`src/rtl/wb_pkg.sv`:
```
// Shared types and sizing helpers for the Wishbone command sequencer.
package wb_pkg;

  localparam int unsigned CMD_ADDR_W = 32;
  localparam int unsigned CMD_DATA_W = 32;
  localparam int unsigned SEL_W      = CMD_DATA_W / 8;

  typedef enum logic [1:0] {
    StIdle,
    StBus,
    StResp
  } wb_state_e;

  typedef struct packed {
    logic                  we;
    logic [CMD_ADDR_W-1:0] adr;
    logic [CMD_DATA_W-1:0] dat;
    logic [SEL_W-1:0]      sel;
  } cmd_t;

  // Wait counter width; a zero timeout still needs a 1-bit counter to exist.
  function automatic int unsigned cnt_w(int unsigned timeout);
    return (timeout == 0) ? 1 : $clog2(timeout + 1);
  endfunction

endpackage

```
`src/rtl/wb_cmd_fifo.sv`:
```
// Command FIFO; pointers carry an extra wrap bit to tell full from empty.
module wb_cmd_fifo import wb_pkg::*; #(
  parameter int unsigned Depth = 4
) (
  input  logic clk_i,
  input  logic rst_ni,
  input  logic push_i,
  input  cmd_t data_i,
  input  logic pop_i,
  output cmd_t data_o,
  output logic full_o,
  output logic empty_o
);

  localparam int unsigned AW = $clog2(Depth);

  cmd_t          mem_q [Depth];
  logic [AW:0]   wptr_q, rptr_q;
  logic          do_push, do_pop;

  assign do_push = push_i && !full_o;
  assign do_pop  = pop_i && !empty_o;

  always_ff @(posedge clk_i or negedge rst_ni) begin
    if (!rst_ni) begin
      wptr_q <= '0;
      rptr_q <= '0;
    end else begin
      if (do_push) wptr_q <= wptr_q + (AW + 1)'(1);
      if (do_pop)  rptr_q <= rptr_q + (AW + 1)'(1);
    end
  end

  always_ff @(posedge clk_i) begin
    if (do_push) mem_q[wptr_q[AW-1:0]] <= data_i;
  end

  assign empty_o = (wptr_q == rptr_q);
  assign full_o  = (wptr_q[AW] != rptr_q[AW]) && (wptr_q[AW-1:0] == rptr_q[AW-1:0]);
  assign data_o  = mem_q[rptr_q[AW-1:0]];

endmodule

```
`src/rtl/wb_master_seq.sv`:
```
// Wishbone classic initiator: runs queued commands one at a time and returns
// read data / timeout status on a valid/ready response port.
module wb_master_seq import wb_pkg::*; #(
  parameter int unsigned ADDR_W    = CMD_ADDR_W,
  parameter int unsigned DATA_W    = CMD_DATA_W,
  parameter int unsigned CMD_DEPTH = 4,
  parameter int unsigned TIMEOUT   = 255
) (
  input  logic              wb_clk_i,
  input  logic              wb_rst_ni,
  input  logic              cmd_valid_i,
  output logic              cmd_ready_o,
  input  logic              cmd_we_i,
  input  logic [ADDR_W-1:0] cmd_adr_i,
  input  logic [DATA_W-1:0] cmd_dat_i,
  input  logic [DATA_W/8-1:0] cmd_sel_i,
  output logic              wbm_cyc_o,
  output logic              wbm_stb_o,
  output logic              wbm_we_o,
  output logic [DATA_W/8-1:0] wbm_sel_o,
  output logic [ADDR_W-1:0] wbm_adr_o,
  output logic [DATA_W-1:0] wbm_dat_o,
  input  logic [DATA_W-1:0] wbm_dat_i,
  input  logic              wbm_ack_i,
  output logic              rsp_valid_o,
  input  logic              rsp_ready_i,
  output logic [DATA_W-1:0] rsp_dat_o,
  output logic              rsp_timeout_o,
  output logic              busy_o
);

  localparam int unsigned CntW = cnt_w(TIMEOUT);

  cmd_t      push_cmd, head_cmd;
  logic      fifo_full, fifo_empty, pop;
  wb_state_e state_q, state_d;
  logic      cyc_q, cyc_d, we_q, we_d, rsp_valid_q, rsp_valid_d, rsp_to_q, rsp_to_d;
  logic [DATA_W/8-1:0] sel_q, sel_d;
  logic [ADDR_W-1:0]   adr_q, adr_d;
  logic [DATA_W-1:0]   dat_q, dat_d, rsp_dat_q, rsp_dat_d;
  logic [CntW-1:0]     cnt_q, cnt_d;

  assign push_cmd    = '{we: cmd_we_i, adr: cmd_adr_i, dat: cmd_dat_i, sel: cmd_sel_i};
  // Held low while in reset so nothing is offered into a FIFO being cleared.
  assign cmd_ready_o = wb_rst_ni && !fifo_full;

  wb_cmd_fifo #(
    .Depth (CMD_DEPTH)
  ) u_fifo (
    .clk_i   (wb_clk_i),
    .rst_ni  (wb_rst_ni),
    .push_i  (cmd_valid_i && cmd_ready_o),
    .data_i  (push_cmd),
    .pop_i   (pop),
    .data_o  (head_cmd),
    .full_o  (fifo_full),
    .empty_o (fifo_empty)
  );

  always_comb begin
    state_d     = state_q;
    pop         = 1'b0;
    cyc_d       = cyc_q;
    we_d        = we_q;
    sel_d       = sel_q;
    adr_d       = adr_q;
    dat_d       = dat_q;
    cnt_d       = cnt_q;
    rsp_valid_d = rsp_valid_q;
    rsp_dat_d   = rsp_dat_q;
    rsp_to_d    = rsp_to_q;
    case (state_q)
      StIdle: begin
        if (!fifo_empty) begin
          pop     = 1'b1;
          cyc_d   = 1'b1;
          we_d    = head_cmd.we;
          sel_d   = head_cmd.sel;
          adr_d   = head_cmd.adr;
          dat_d   = head_cmd.dat;
          cnt_d   = '0;
          state_d = StBus;
        end
      end
      StBus: begin
        // Ack takes priority over an expiring timeout in the same cycle.
        if (wbm_ack_i) begin
          cyc_d       = 1'b0;
          rsp_dat_d   = we_q ? '0 : wbm_dat_i;
          rsp_to_d    = 1'b0;
          rsp_valid_d = 1'b1;
          state_d     = StResp;
        end else if (TIMEOUT != 0 && cnt_q == CntW'(TIMEOUT - 1)) begin
          cyc_d       = 1'b0;
          rsp_dat_d   = '0;
          rsp_to_d    = 1'b1;
          rsp_valid_d = 1'b1;
          state_d     = StResp;
        end else if (cnt_q != '1) begin
          cnt_d = cnt_q + CntW'(1);
        end
      end
      StResp: begin
        if (rsp_ready_i) begin
          rsp_valid_d = 1'b0;
          state_d     = StIdle;
        end
      end
      default: state_d = StIdle;
    endcase
  end

  always_ff @(posedge wb_clk_i or negedge wb_rst_ni) begin
    if (!wb_rst_ni) begin
      state_q     <= StIdle;
      cyc_q       <= 1'b0;
      we_q        <= 1'b0;
      sel_q       <= '0;
      adr_q       <= '0;
      dat_q       <= '0;
      cnt_q       <= '0;
      rsp_valid_q <= 1'b0;
      rsp_dat_q   <= '0;
      rsp_to_q    <= 1'b0;
    end else begin
      state_q     <= state_d;
      cyc_q       <= cyc_d;
      we_q        <= we_d;
      sel_q       <= sel_d;
      adr_q       <= adr_d;
      dat_q       <= dat_d;
      cnt_q       <= cnt_d;
      rsp_valid_q <= rsp_valid_d;
      rsp_dat_q   <= rsp_dat_d;
      rsp_to_q    <= rsp_to_d;
    end
  end

  assign wbm_cyc_o     = cyc_q;
  assign wbm_stb_o     = cyc_q;
  assign wbm_we_o      = we_q;
  assign wbm_sel_o     = sel_q;
  assign wbm_adr_o     = adr_q;
  assign wbm_dat_o     = dat_q;
  assign rsp_valid_o   = rsp_valid_q;
  assign rsp_dat_o     = rsp_dat_q;
  assign rsp_timeout_o = rsp_to_q;
  assign busy_o        = (state_q != StIdle) || !fifo_empty;

endmodule

```
`config.mk`:
```
export PLATFORM = asap7
export DESIGN_NAME = wb_master_seq
export DESIGN_NICKNAME = d
export VERILOG_FILES = /design/src/rtl/wb_pkg.sv /design/src/rtl/wb_cmd_fifo.sv /design/src/rtl/wb_master_seq.sv
export SDC_FILE = /design/constraint.sdc
export NUM_CORES = 1
export LEC_CHECK = 0
export BUFFER_PORTS_ARGS = -buffer_cell BUFx2_ASAP7_75t_R
export CORE_MARGIN = 1.2
export CORE_UTILIZATION = 60
export CORNER = TC
export DETAILED_ROUTE_END_ITERATION = 10
export GPL_TIMING_DRIVEN = 0
export PLACE_DENSITY = 0.86
export SYNTH_ARGS = -nofsm -noshare
export SYNTH_HDL_FRONTEND = slang
export SYNTH_SLANG_ARGS = --single-unit
```
`constraint.sdc`:
```
# times in ps, capacitances in fF
create_clock -name wb_clk_i -period 594 [get_ports wb_clk_i]
set_input_delay 118.8 -clock wb_clk_i [delete_from_list [all_inputs] [get_ports wb_clk_i]]
set_output_delay 118.8 -clock wb_clk_i [all_outputs]
set_load 3 [all_outputs]
```
* Word level (Yosys, flattened, before mapping)
Memory sizes are Yosys's and may differ from the RTL's. A register that Yosys moved wholly into a read port is not among the register bits. Index checks and enable logic that the tools add are counted.
Operators by class: order comparisons 0, reduce and logical (&&, ||, !) cells 20, $add $sub $neg 3, shift operators 0, $mul 0, bitwise logic cells 1, mux-type cells 26, eq/ne operators 13, divide/modulo/power cells 0
Operator list (count):
- $mux W32 | 3
- $mux W8 | 4
- $pmux W8 S2 | 1
- $mux W1 | 11
- $ne A2 B2 Y1 const B | 5
- $reduce_and A3 Y1 | 3
- $add A8 B1 Y8 const B | 1
- $eq A8 B8 Y1 const B | 1
- $mux W2 | 4
- $ne A8 B8 Y1 const B | 1
- $reduce_bool A2 Y1 | 4
- $add A3 B1 Y3 const B | 2
- $pmux W2 S3 | 1
- $logic_and A1 B1 Y1 | 5
- $reduce_and A5 Y1 | 1
- $pmux W1 S2 | 2
- $reduce_and A2 Y1 | 2
- $eq A3 B3 Y1 | 1
- $logic_not A1 Y1 | 3
- $ne A3 B3 Y1 const B | 1
- $eq A2 B1 Y1 const B | 1
- $eq A2 B2 Y1 | 1
- $eq A2 B2 Y1 const B | 1
- $logic_not A2 Y1 | 1
- 3 further kinds | 3
Storage, ports and cells: output and inout bits 107, word-level logic and storage cells 72, memories 1, ROM bits 0, memory bits (writable) 276, bits in latches 0, bits in registers 51
Memory list:
- u_fifo.mem_q | words 4, bits a word 69, rd ports 1, clocked after Yosys merged registers in 1, wr ports 1, line wb_cmd_fifo.sv:17 | cmd_t mem_q [Depth];

* Depth between registers and ports, before layout
Gate-level depths: netlist (run 1).
depth after elaboration 8, mapped depth 7

* By module
A second synthesis (run 1) with hierarchy kept.
Second synthesis, totals: cell total of the unflattened synthesis 2048, area, all modules 265.210 µm²
By module, submodules not included:
- wb_cmd_fifo | area an instance 191.392 µm², instances 1, sequential area each 82.756 µm², cells each 1554
- wb_master_seq | area an instance 73.819 µm², instances 1, sequential area each 43.215 µm², cells each 494

* Worst setup path after synthesis (run 1)
Ideal clock, no wire load.
path kind input-to-reg, from in wb_rst_ni, to mem u_fifo.mem_q[1][58] in the netlist's numbering, buffers on the path 2, data arrival time 286.9 ps, slack 287.0 ps, setup time 20.0 ps, required time 574.0 ps, stages 6, path through AND2x2 -> OA31x2 -> NAND3x1 -> BUFx3 -> BUFx2 -> AO21x1
On the way: longest elaborated chain between the ends 5
Ends and longest elaborated chain:
- start, declared | line wb_master_seq.sv:10 | input logic wb_rst_ni,
- $logic_and A1 B1 Y1 | line wb_master_seq.sv:45 | assign cmd_ready_o = wb_rst_ni && !fifo_full;
- $logic_and A1 B1 Y1 | line wb_master_seq.sv:52 | .push_i (cmd_valid_i && cmd_ready_o),
- $logic_and A1 B1 Y1 | line wb_cmd_fifo.sv:21 | assign do_push = push_i && !full_o;
- $mux W1 | line wb_cmd_fifo.sv:35 | if (do_push) mem_q[wptr_q[AW-1:0]] <= data_i;
- $mux W1 (implied by the code) | line wb_cmd_fifo.sv:35
- end, declared | line wb_cmd_fifo.sv:17
Every way passes these cells.

* Worst setup path in the final report (run 1)
from reg u_fifo.rptr_q[0], to out busy_o
On the way: longest elaborated chain between the ends 3
Ends and longest elaborated chain:
- start, declared | line wb_cmd_fifo.sv:18 | logic [AW:0] wptr_q, rptr_q;
- start signal, assigned | line wb_cmd_fifo.sv:30 | if (do_pop) rptr_q <= rptr_q + (AW + 1)'(1);
- $eq A3 B3 Y1 | line wb_cmd_fifo.sv:38 | assign empty_o = (wptr_q == rptr_q);
- $logic_not A1 Y1 | line wb_master_seq.sv:148 | assign busy_o = (state_q != StIdle) || !fifo_empty;
- $logic_or A1 B1 Y1 | line wb_master_seq.sv:148
- end, declared | line wb_master_seq.sv:29 | output logic busy_o
Every way passes these cells.

==> results of run 1 <==
==> power by group through the flow <==
stage / sequential [mW] / combinational [mW] / clock (mW)
final: 1.69 / 2.19 / 0.616
after global routing: 1.71 / 2.28 / 0.643
after CTS: 1.69 / 2.18 / 0.616
after detailed placement: 1.71 / 2.17 / 0
after global placement: 1.71 / 2.14 / 0
after floorplan: 1.69 / 1.79 / 0
==> cells in the mapped netlist, types with 2 or more instances <==
master,n
OA31x2_ASAP7_75t_R,3
XOR2x2_ASAP7_75t_R,4
BUFx3_ASAP7_75t_R,11
AOI22x1_ASAP7_75t_R,2
OAI21x1_ASAP7_75t_R,7
OA21x2_ASAP7_75t_R,73
AND2x2_ASAP7_75t_R,6
DFFHQNx1_ASAP7_75t_R,276
OR3x1_ASAP7_75t_R,76
AND3x1_ASAP7_75t_R,4
NAND2x1_ASAP7_75t_R,144
AND4x1_ASAP7_75t_R,173
AOI21x1_ASAP7_75t_R,73
NAND3x1_ASAP7_75t_R,2
OR2x2_ASAP7_75t_R,2
OR4x1_ASAP7_75t_R,5
XNOR2x2_ASAP7_75t_R,6
INVx1_ASAP7_75t_R,324
OA211x2_ASAP7_75t_R,140
BUFx2_ASAP7_75t_R,166
NOR2x1_ASAP7_75t_R,75
AO21x1_ASAP7_75t_R,313
DFFASRHQNx1_ASAP7_75t_R,120
==> cell families (layout without fill, tap and decap cells) <==
logic type / count (synthesis) / after routing / synth area share
other cells: 1 / 120 / 0.000166
simple gates: 489 / 489 / 0.174
compound gates: 615 / 615 / 0.237
xor+xnor: 10 / 10 / 0.00610
flops: 396 / 396 / 0.479
buf+inv: 502 / 800 / 0.104
==> flip-flops by register name (all words and copies together) (netlist names), 2 cells and up <==
| register | count |
|---|---|
| u_fifo.mem_q | 276 |
| wbm_adr_o | 32 |
| wbm_dat_o | 32 |
| u_fifo.rptr_q | 3 |
| u_fifo.wptr_q | 3 |
| wbm_sel_o | 4 |
| rsp_dat_o | 32 |
| cnt_q | 8 |
| state_q | 2 |
==> through the flow <==
stage | cell area [um2] | setup TNS [ps]
floorplan | 268 | 0
global placement | 288 | -2100
detailed placement | 289 | 0
CTS | 300 | 0
global route | 300 | 0
finish | 300 | 0
==> metal layers <==
metal  GRT usage  vias to the layer above  wire [um]  part of all wire
M1             -                     7416          -                 -
M2         0.307                    10516       2080              0.34
M3         0.267                     1496       2900              0.48
M4        0.0334                      189        829              0.14
M5        0.0337                        0        237             0.039
M6             0                        0          0                 0
M7             0                        -          0                 0
==> layout make-up <==
type | count | area [um2]
Fill cell | 2178 | 128
Sequential cell | 396 | 126
Multi-Input combinational cell | 1114 | 109
Timing Repair Buffer | 214 | 16.4
Inverter | 324 | 14.2
Buffer | 178 | 13.2
Clock buffer | 80 | 11.1
Tie cell | 120 | 5.25
Tap cell | 152 | 4.43
Clock inverter | 4 | 0.233
==> worst max-delay path: stages (launching register included) <==
cell,delay (ps)
DFFASRHQNx1_ASAP7_75t_R,65
BUFx2_ASAP7_75t_R,47
XNOR2x2_ASAP7_75t_R,46
AND3x1_ASAP7_75t_R,26
NAND2x1_ASAP7_75t_R,16
BUFx2_ASAP7_75t_R,26
==> final timing paths <==
| check | start | endpoint | slack, ps | cells after the start |
|---|---|---|---|---|
| max in group asynchronous | wb_rst_ni | wbm_adr_o[16] | 465 | 2 |
| max reg2reg | u_fifo.wptr_q[1] | u_fifo.mem_q[2][64] | 246 | 6 |
| min | wb_rst_ni | wbm_dat_o[18] | 25 | 1 |
| min reg2reg | rsp_valid_o | rsp_valid_o | 58 | 1 |
| max | u_fifo.rptr_q[0] | busy_o | 144 | 5 |
| min in group wb_clk_i | rsp_ready_i | state_q[1] | 38 | 3 |
==> impl_metrics.py, run 1 <==
metrics = {
    "clock_tree": {
        "cts_sinks": 396,
        "cts_max_level": 2,
        "cts_tree": "built",
        "cts_made_buffers": 46,
        "cts-root-to-sink-buffers": 3,
        "cts-resized-gates": 0,
        "clockRootBuffer": "BUFx4_ASAP7_75t_R",
        "hold_buf_cts": 0,
        "cts_setup_buffers": 0,
        "worst_setup_hold_path_clk_slew_ps": 16,
        "clk_latency_ps": 105,
    },
    "global_route": {
        "wire_length_of_the_first_global_routing_pass_mm": 9.31,
        "grt_overflow_total": 0,
        "grt_usage": 0.131,
        "grt_pass1_vias": 17897,
        "grt_start_max_net_pins": 47,
    },
    "placement": {
        "numPlacedInstances": 2498,
        "placement.io_buffers": 212,
        "dp_hpwl_mm": 4.40,
        "place_ws_ps": 114,
        "place_congestion": 0.574,
    },
    "route": {
        "final_antenna_net_count": 0,
        "vias": 19617,
        "first_pass_iters": 4,
        "detail_route.wirelength_mm": 6.04,
        "drc": 0,
        "drt_iter0_drc": 550,
        "wl_per_cell_um": 2.34,
        "post_drt_via_cell_ratio": 7.60,
    },
    "finish": {
        "n_antenna_cell": 0,
        "most-common-layout-cells": "BUFx2_ASAP7_75t_R (399), INVx1_ASAP7_75t_R (326), AO21x1_ASAP7_75t_R (313)",
        "fin_nets": 2500,
        "finish.cell_count_without_fillers": 2582,
        "area_delta_synth_final_pct": 14.2,
        "utilization": 0.702,
        "drive_gt1_frac": 0.293,
        "layout_commonest_cell": "BUFx2_ASAP7_75t_R",
    },
    "timing": {
        "setup_viol_count_final": 0,
        "finalWorstSetupSlack_ps": 144,
        "fin_worst_hold_slack_ps": 25.1,
        "fmaxAchievable_ghz": 2.22,
        "finalWorstPathRequiredPeriod_ps": 450,
        "period_share": 0.758,
        "rsz_0062_raised_after_global_routing": "no",
        "worst_setup_skew_after_layout_ps": 8.58,
        "final_count_of_hold_timing_violations": 0,
        "worst_pin_slew_ps": 112,
        "final_max_slew_viols": 0,
        "worst_case_headroom_to_the_max_slew_limit": 0.649,
    },
    "power_and_ir_drop": {
        "leakagePower_nw": 228,
        "p_int_mw": 2.84,
        "swShare": 0.369,
        "clock_share_of_power": 0.137,
        "fin_total_pwr_mw": 4.49,
        "combinational_fraction_of_design_power": 0.488,
        "power.share.sequential": 0.375,
        "power.density_nw_per_um2": 15000,
        "vdd_drop_max_mv": 4.91,
        "net-switching-power_mw": 1.66,
    },
    "synth": {
        "avgSynthCellArea_um2": 0.131,
        "synth.ff_latch_count": 396,
        "synth.cell_area_um2": 263,
        "synth.area.top_cells": "DFFHQNx1_ASAP7_75t_R (31%), DFFASRHQNx1_ASAP7_75t_R (17%), AO21x1_ASAP7_75t_R (10%)",
        "asyncSetResetFlopFracSynth": 0.303,
        "synth_cells": 2013,
        "post_synth_num_cell_types": 31,
        "synth_top_flop_cell": "DFFHQNx1_ASAP7_75t_R",
        "synth.largest_area_cell": "DFFHQNx1_ASAP7_75t_R",
        "synthDominantCellAreaShare": 0.306,
        "yosys_warnings": 1,
        "synth-seq-area-share": 0.479,
    },
    "job": {
        "maxCapViolations": 0,
    },
    "floorplan": {
        "floorplan.die.width_um": 23.3,
        "effective_utilization_at_floorplan": 0.615,
        "floorplan.rows": 76,
        "die-area_um2": 544,
        "core_region_area_um2": 428,
        "die_y_um": 23.3,
        "design.portCount": 213,
    },
    "worst_setup_path": {
        "cp-end-kind": "primary output",
        "worst-endpoint-required_ps": 475,
        "worst_setup_path_start_kind": "flip-flop",
        "worstPathMaxFanout": 10,
        "cp_data_arrival_time_ps": 331,
        "critical_path_class": "reg2out",
    },
    "run_status": {
        "status": "finished clean",
    },
    "hold_path": {
        "worst_min_path_class": "in2async",
    },
}
Note: power is estimated with default switching activity, not from simulation.
==> run 2, diff against run 1 <==
--- a/config.mk
+++ b/config.mk
@@ -7,11 +7,11 @@
 export LEC_CHECK = 0
 export BUFFER_PORTS_ARGS = -buffer_cell BUFx2_ASAP7_75t_R
 export CORE_MARGIN = 1.2
-export CORE_UTILIZATION = 60
+export CORE_UTILIZATION = 59
 export CORNER = TC
 export DETAILED_ROUTE_END_ITERATION = 10
 export GPL_TIMING_DRIVEN = 0
-export PLACE_DENSITY = 0.86
+export PLACE_DENSITY = 0.84
 export SYNTH_ARGS = -nofsm -noshare
 export SYNTH_HDL_FRONTEND = slang
 export SYNTH_SLANG_ARGS = --single-unit
==> constraint.sdc (replaced) <==
# times in ps, capacitances in fF
create_clock -name wb_clk_i -period 415 [get_ports wb_clk_i]
set_input_delay 83 -clock wb_clk_i [delete_from_list [all_inputs] [get_ports wb_clk_i]]
set_output_delay 83 -clock wb_clk_i [all_outputs]
set_load 3 [all_outputs]
==> impl_metrics.py, run 2 (synthesized netlist as in run 1, its figures left out) <==
metrics = {
    "run_status": {
        "status": "finished clean",
    },
    "power_and_ir_drop": {
        "combinational_fraction_of_design_power": 0.491,
        "p_int_mw": 4.04,
        "power.share.sequential": 0.377,
        "fin_total_pwr_mw": 6.41,
        "power.density_nw_per_um2": 21200,
        "vdd_drop_max_mv": 7.52,
        "net-switching-power_mw": 2.37,
        "swShare": 0.370,
        "leakagePower_nw": 230,
        "clock_share_of_power": 0.133,
    },
    "finish": {
        "n_antenna_cell": 0,
        "most-common-layout-cells": "BUFx2_ASAP7_75t_R (439), INVx1_ASAP7_75t_R (327), AO21x1_ASAP7_75t_R (313)",
        "num-fill-cells": 2235,
        "sequential_cell_area_um2": 126,
        "multi_input_area_um2": 109,
        "layout_commonest_cell": "BUFx2_ASAP7_75t_R",
        "drive_gt1_frac": 0.304,
        "largest_reg_flops": 276,
        "fin_nets": 2545,
        "utilization": 0.692,
        "area_delta_synth_final_pct": 15.2,
    },
    "placement": {
        "dp_hpwl_mm": 4.42,
        "placement.io_buffers": 212,
        "place_ws_ps": 10.0,
        "place_congestion": 0.585,
    },
    "hold_path": {
        "timing.hold.worst_path_depth": 2,
        "worst_hold_path.endpoint": "u_fifo.mem_q[0][5]",
        "worst_min_path_class": "in2reg",
        "worst_hold_startpoint": "cmd_dat_i[1]",
    },
    "floorplan": {
        "floorplan.rows": 77,
        "floorplan.die.width_um": 23.5,
        "die-area_um2": 553,
        "design.portCount": 213,
        "core_region_area_um2": 438,
        "effective_utilization_at_floorplan": 0.600,
        "die_y_um": 23.5,
    },
    "timing": {
        "final_count_of_hold_timing_violations": 0,
        "worst_case_headroom_to_the_max_slew_limit": 0.473,
        "tns_ps": 0,
        "final_max_slew_viols": 0,
        "worst_pin_slew_ps": 169,
        "finalWorstSetupSlack_ps": 17.0,
        "rsz_0062_raised_after_global_routing": "no",
        "setup_viol_count_final": 0,
        "fin_worst_hold_slack_ps": 7.40,
        "worst_setup_skew_after_layout_ps": 9.04,
        "finalWorstPathRequiredPeriod_ps": 398,
        "period_share": 0.959,
        "fmaxAchievable_ghz": 2.51,
    },
    "global_route": {
        "wire_length_of_the_first_global_routing_pass_mm": 9.42,
        "global_route.peak_usage_layer": "M2",
        "grt_usage": 0.129,
        "m3_usage_grt": 0.262,
        "grt_overflow_total": 0,
        "grt_start_max_net_pins": 52,
        "grt_pass1_vias": 18045,
        "grt.m4_usage": 0.0254,
        "grt_use_m2": 0.306,
    },
    "route": {
        "post_drt_via_cell_ratio": 7.54,
        "wl_per_cell_um": 2.32,
        "drt_iter0_drc": 506,
        "drc": 0,
        "first_pass_iters": 5,
        "m2_wirelength_mm": 2.18,
        "vias": 19806,
        "dr_wl_m4_um": 731,
        "detail_route.wirelength_mm": 6.09,
        "final_antenna_net_count": 0,
        "route.m3.wl_mm": 2.95,
    },
    "worst_setup_path": {
        "cpLargestDelayFamily": "flip-flops",
        "cpMaxStageDelayCell": "DFFASRHQNx1_ASAP7_75t_R",
        "critical_path_class": "reg2out",
        "r2r_end": "u_fifo.mem_q[1][60]",
        "worstPathMaxFanout": 10,
        "worst_setup_path_start_kind": "flip-flop",
        "worst-endpoint-required_ps": 332,
        "reg2reg_from": "u_fifo.wptr_q[0]",
        "cp-end-kind": "primary output",
        "setup.worst_path.start": "u_fifo.wptr_q[1]",
        "crit_path_cell_trace": "BUFx4f, XNOR2x2, AND3x1, NAND2x1, BUFx2",
        "cp_num_buf_inv": 2,
        "logic_depth_of_the_worst_register_to_register_path": 6,
        "cp_data_arrival_time_ps": 315,
        "r2r_slack_ps": 63,
        "max_stage_delay_ps": 69,
    },
    "job": {
        "maxCapViolations": 0,
    },
    "clock_tree": {
        "clockRootBuffer": "BUFx4_ASAP7_75t_R",
        "cts-root-to-sink-buffers": 3,
        "cts_tree": "built",
        "cts_max_level": 2,
        "cts_made_buffers": 47,
        "clk_latency_ps": 104,
        "cts_sinks": 396,
        "worst_setup_hold_path_clk_slew_ps": 17,
    },
}
[run 2: area by class of cell]
cell class / count / area share
clock inverter: 5 / 0.000915
tap: 154 / 0.0148
inverter: 324 / 0.0468
multi-input combinational: 1114 / 0.361
buffer: 178 / 0.0439
tie: 120 / 0.0173
clock buffer: 77 / 0.0346
sequential: 396 / 0.416
timing repair buffer: 258 / 0.0643
[run 2: worst register-to-register path, stage by stage, from the launching register on]
cell	delay, ps
DFFASRHQNx1_ASAP7_75t_R	71
BUFx2_ASAP7_75t_R	50
INVx1_ASAP7_75t_R	52
NAND3x1_ASAP7_75t_R	57
BUFx3_ASAP7_75t_R	40
BUFx2_ASAP7_75t_R	39
AO21x1_ASAP7_75t_R	25
[run 2: metal layers]
metal | vias up | part of all wire
M1 | 7503 | -
M2 | 10679 | 0.36
M3 | 1425 | 0.48
M4 | 197 | 0.12
M5 | 2 | 0.037
M6 | 0 | 0
M7 | - | 0
[run 2: worst max path at each step]
stage | end | slack [ps] | depth (start not counted)
2_1_floorplan | rsp_timeout_o | 117 | 7
5_1_grt | busy_o | 3 | 5
3_5_place_dp | u_fifo.mem_q[2][62] | 10 | 7
3_3_place_gp | u_fifo.mem_q[2][63] | -163 | 7
6_report | busy_o | 17 | 5
4_1_cts | busy_o | 0.3 | 5
[run 2: repair_timing]
item / CTS / global route
setup endpoints to repair: 0 / 1
setup buffers: 0 / 2
hold buffers: 2 / 40
endpoints found under the hold margin: 13 / 70
resized for setup: 0 / 4
[run 2: power groups by stage]
stage               clock network (mW)  logic (mW)  registers, mW
floorplan                            0        2.56           2.42
global placement                     0        3.06           2.44
detailed placement                   0        3.10           2.45
CTS                              0.851        3.12           2.42
global route                     0.890        3.28           2.44
finish                           0.850        3.15           2.42
[run 2: through the flow]
step / instances / area (um2)
3_5_place_dp: 2500 / 289
2_1_floorplan: 2132 / 268
6_report: 2626 / 303
3_3_place_gp: 2498 / 288
4_1_cts: 2584 / 300
5_1_grt: 2626 / 303
==> run 3, diff against run 2 <==
--- a/config.mk
+++ b/config.mk
@@ -7,11 +7,12 @@
 export LEC_CHECK = 0
 export BUFFER_PORTS_ARGS = -buffer_cell BUFx2_ASAP7_75t_R
 export CORE_MARGIN = 1.2
-export CORE_UTILIZATION = 59
+export CORE_UTILIZATION = 60
 export CORNER = TC
+export CTS_BUF_LIST = BUFx4_ASAP7_75t_R BUFx8_ASAP7_75t_R
 export DETAILED_ROUTE_END_ITERATION = 10
 export GPL_TIMING_DRIVEN = 0
-export PLACE_DENSITY = 0.84
+export PLACE_DENSITY = 0.86
 export SYNTH_ARGS = -nofsm -noshare
 export SYNTH_HDL_FRONTEND = slang
 export SYNTH_SLANG_ARGS = --single-unit
==> impl_metrics.py, run 3 (synthesized netlist as in run 1, its figures left out) <==
metrics = {
    "run_status": {
        "status": "finished clean",
    },
    "global_route": {
        "wire_length_of_the_first_global_routing_pass_mm": 9.31,
        "grt_overflow_total": 0,
        "grt_usage": 0.131,
        "grt_start_max_net_pins": 47,
        "grt_pass1_vias": 17890,
    },
    "clock_tree": {
        "cts_sinks": 396,
        "clockRootBuffer": "BUFx4_ASAP7_75t_R",
        "clk_latency_ps": 106,
        "cts_tree": "built",
        "cts_max_level": 2,
        "cts-root-to-sink-buffers": 3,
        "worst_setup_hold_path_clk_slew_ps": 16,
        "cts_made_buffers": 46,
    },
    "power_and_ir_drop": {
        "combinational_fraction_of_design_power": 0.487,
        "leakagePower_nw": 232,
        "power.density_nw_per_um2": 21200,
        "clock_share_of_power": 0.140,
        "power.share.sequential": 0.373,
        "swShare": 0.367,
        "net-switching-power_mw": 2.38,
        "p_int_mw": 4.10,
        "vdd_drop_max_mv": 7.20,
    },
    "finish": {
        "fin_nets": 2556,
        "utilization": 0.713,
        "largest_reg_flops": 276,
        "most-common-layout-cells": "BUFx2_ASAP7_75t_R (430), INVx1_ASAP7_75t_R (326), AO21x1_ASAP7_75t_R (313)",
        "finish.cell_count_without_fillers": 2638,
        "layout_commonest_cell": "BUFx2_ASAP7_75t_R",
        "drive_gt1_frac": 0.309,
        "n_antenna_cell": 0,
        "area_delta_synth_final_pct": 16.0,
    },
    "timing": {
        "finalWorstSetupSlack_ps": 13.8,
        "worst_case_headroom_to_the_max_slew_limit": 0.651,
        "setup_viol_count_final": 0,
        "fin_worst_hold_slack_ps": 6.74,
        "period_share": 0.967,
        "worst_pin_slew_ps": 112,
        "worst_setup_skew_after_layout_ps": 8.57,
        "finalWorstPathRequiredPeriod_ps": 401,
        "final_count_of_hold_timing_violations": 0,
        "final_max_slew_viols": 0,
        "rsz_0062_raised_after_global_routing": "no",
        "fmaxAchievable_ghz": 2.49,
    },
    "floorplan": {
        "floorplan.rows": 76,
        "core_region_area_um2": 428,
        "floorplan.die.width_um": 23.3,
        "design.portCount": 213,
        "die-area_um2": 544,
        "effective_utilization_at_floorplan": 0.615,
        "die_y_um": 23.3,
    },
    "route": {
        "detail_route.wirelength_mm": 6.08,
        "wl_per_cell_um": 2.31,
        "final_antenna_net_count": 0,
        "post_drt_via_cell_ratio": 7.56,
        "drc": 0,
        "drt_iter0_drc": 584,
        "vias": 19952,
        "first_pass_iters": 4,
    },
    "job": {
        "maxCapViolations": 0,
    },
    "worst_setup_path": {
        "cp-end-kind": "primary output",
        "worstPathMaxFanout": 10,
        "worst_setup_path_start_kind": "flip-flop",
        "reg2reg_from": "u_fifo.wptr_q[0]",
        "r2r_slack_ps": 69,
        "cp_data_arrival_time_ps": 318,
        "cp_num_buf_inv": 2,
        "worst-endpoint-required_ps": 332,
        "logic_depth_of_the_worst_register_to_register_path": 6,
        "critical_path_class": "reg2out",
        "cpMaxStageDelayCell": "DFFASRHQNx1_ASAP7_75t_R",
        "cpLargestDelayFamily": "flip-flops",
        "crit_path_cell_trace": "BUFx3, XNOR2x2, AND3x1, NAND2x1, BUFx2",
        "r2r_end": "u_fifo.mem_q[1][63]",
        "max_stage_delay_ps": 67,
    },
    "placement": {
        "place_ws_ps": -29.4,
        "dp_hpwl_mm": 4.40,
        "numPlacedInstances": 2498,
        "place_congestion": 0.574,
        "placement.io_buffers": 212,
    },
    "hold_path": {
        "worst_hold_path.endpoint": "u_fifo.mem_q[0][13]",
        "worst_min_path_class": "in2reg",
        "timing.hold.worst_path_depth": 2,
        "worst_hold_startpoint": "cmd_dat_i[9]",
    },
}
-- run 3: changes by cell type in the layout (fill, tap and decap cells not counted) --
cell                 delta
BUFx4f_ASAP7_75t_R      -7
BUFx16f_ASAP7_75t_R     -1
INVx1_ASAP7_75t_R       -1
BUFx24_ASAP7_75t_R      +1
BUFx4_ASAP7_75t_R      +21
BUFx8_ASAP7_75t_R       +7
BUFx2_ASAP7_75t_R       -9
INVx2_ASAP7_75t_R       +4
BUFx10_ASAP7_75t_R      -1
-- run 3: final cells by class --
type                            instances  area (um2)
Multi-Input combinational cell       1114         109
Clock buffer                           76        11.3
Timing Repair Buffer                  270        20.5
Tie cell                              120        5.25
Sequential cell                       396         126
Inverter                              324        14.2
Buffer                                178        13.3
Tap cell                              152        4.43
Fill cell                            2151         123
Clock inverter                          8       0.467
-- run 3: layer usage --
layer	global-route usage	share of wire	wire, um
M2	0.309	0.34	2090
M3	0.267	0.49	2960
M4	0.0321	0.13	821
M5	0.0343	0.035	212
M6	0	0	0
M7	0	0	0
-- run 3: timing repair --
| item | 4_1_cts | 5_1_grt |
|---|---|---|
| hold buffers | 3 | 52 |
| endpoints found under the hold margin | 36 | 83 |
| gates cloned | 0 | 0 |
| setup buffers | 0 | 1 |
| setup endpoints to repair | 1 | 1 |
| gates resized for setup | 1 | 2 |
-- run 3: per-stage QoR --
stage / total power, mW / TNS [ps] / instance area, um2
6_report: 6.48 / 0 / 305
5_1_grt: 6.67 / 0 / 305
4_1_cts: 6.44 / 0 / 301
3_5_place_dp: 5.55 / -521 / 289
3_3_place_gp: 5.50 / -41637 / 288
2_1_floorplan: 4.98 / 0 / 268
-- run 3: worst max-delay path by stage --
stage                          start             endpoint  slack, ps  cells after the start
floorplan                   cnt_q[2]        rsp_timeout_o        117                      7
global placement           wb_rst_ni  u_fifo.mem_q[2][58]       -166                      7
detailed placement         wb_rst_ni  u_fifo.mem_q[2][58]        -29                      8
CTS                 u_fifo.wptr_q[1]               busy_o          5                      5
global route        u_fifo.wptr_q[1]               busy_o        0.1                      5
finish              u_fifo.wptr_q[1]               busy_o         14                      5
-- run 3: power groups by stage --
| stage | sequential, mW | combinational (mW) | clock (mW) |
|---|---|---|---|
| after global routing | 2.44 | 3.28 | 0.946 |
| final | 2.41 | 3.15 | 0.908 |
| after detailed placement | 2.45 | 3.10 | 0 |
| after CTS | 2.42 | 3.12 | 0.909 |
| after floorplan | 2.42 | 2.56 | 0 |
| after global placement | 2.44 | 3.06 | 0 |
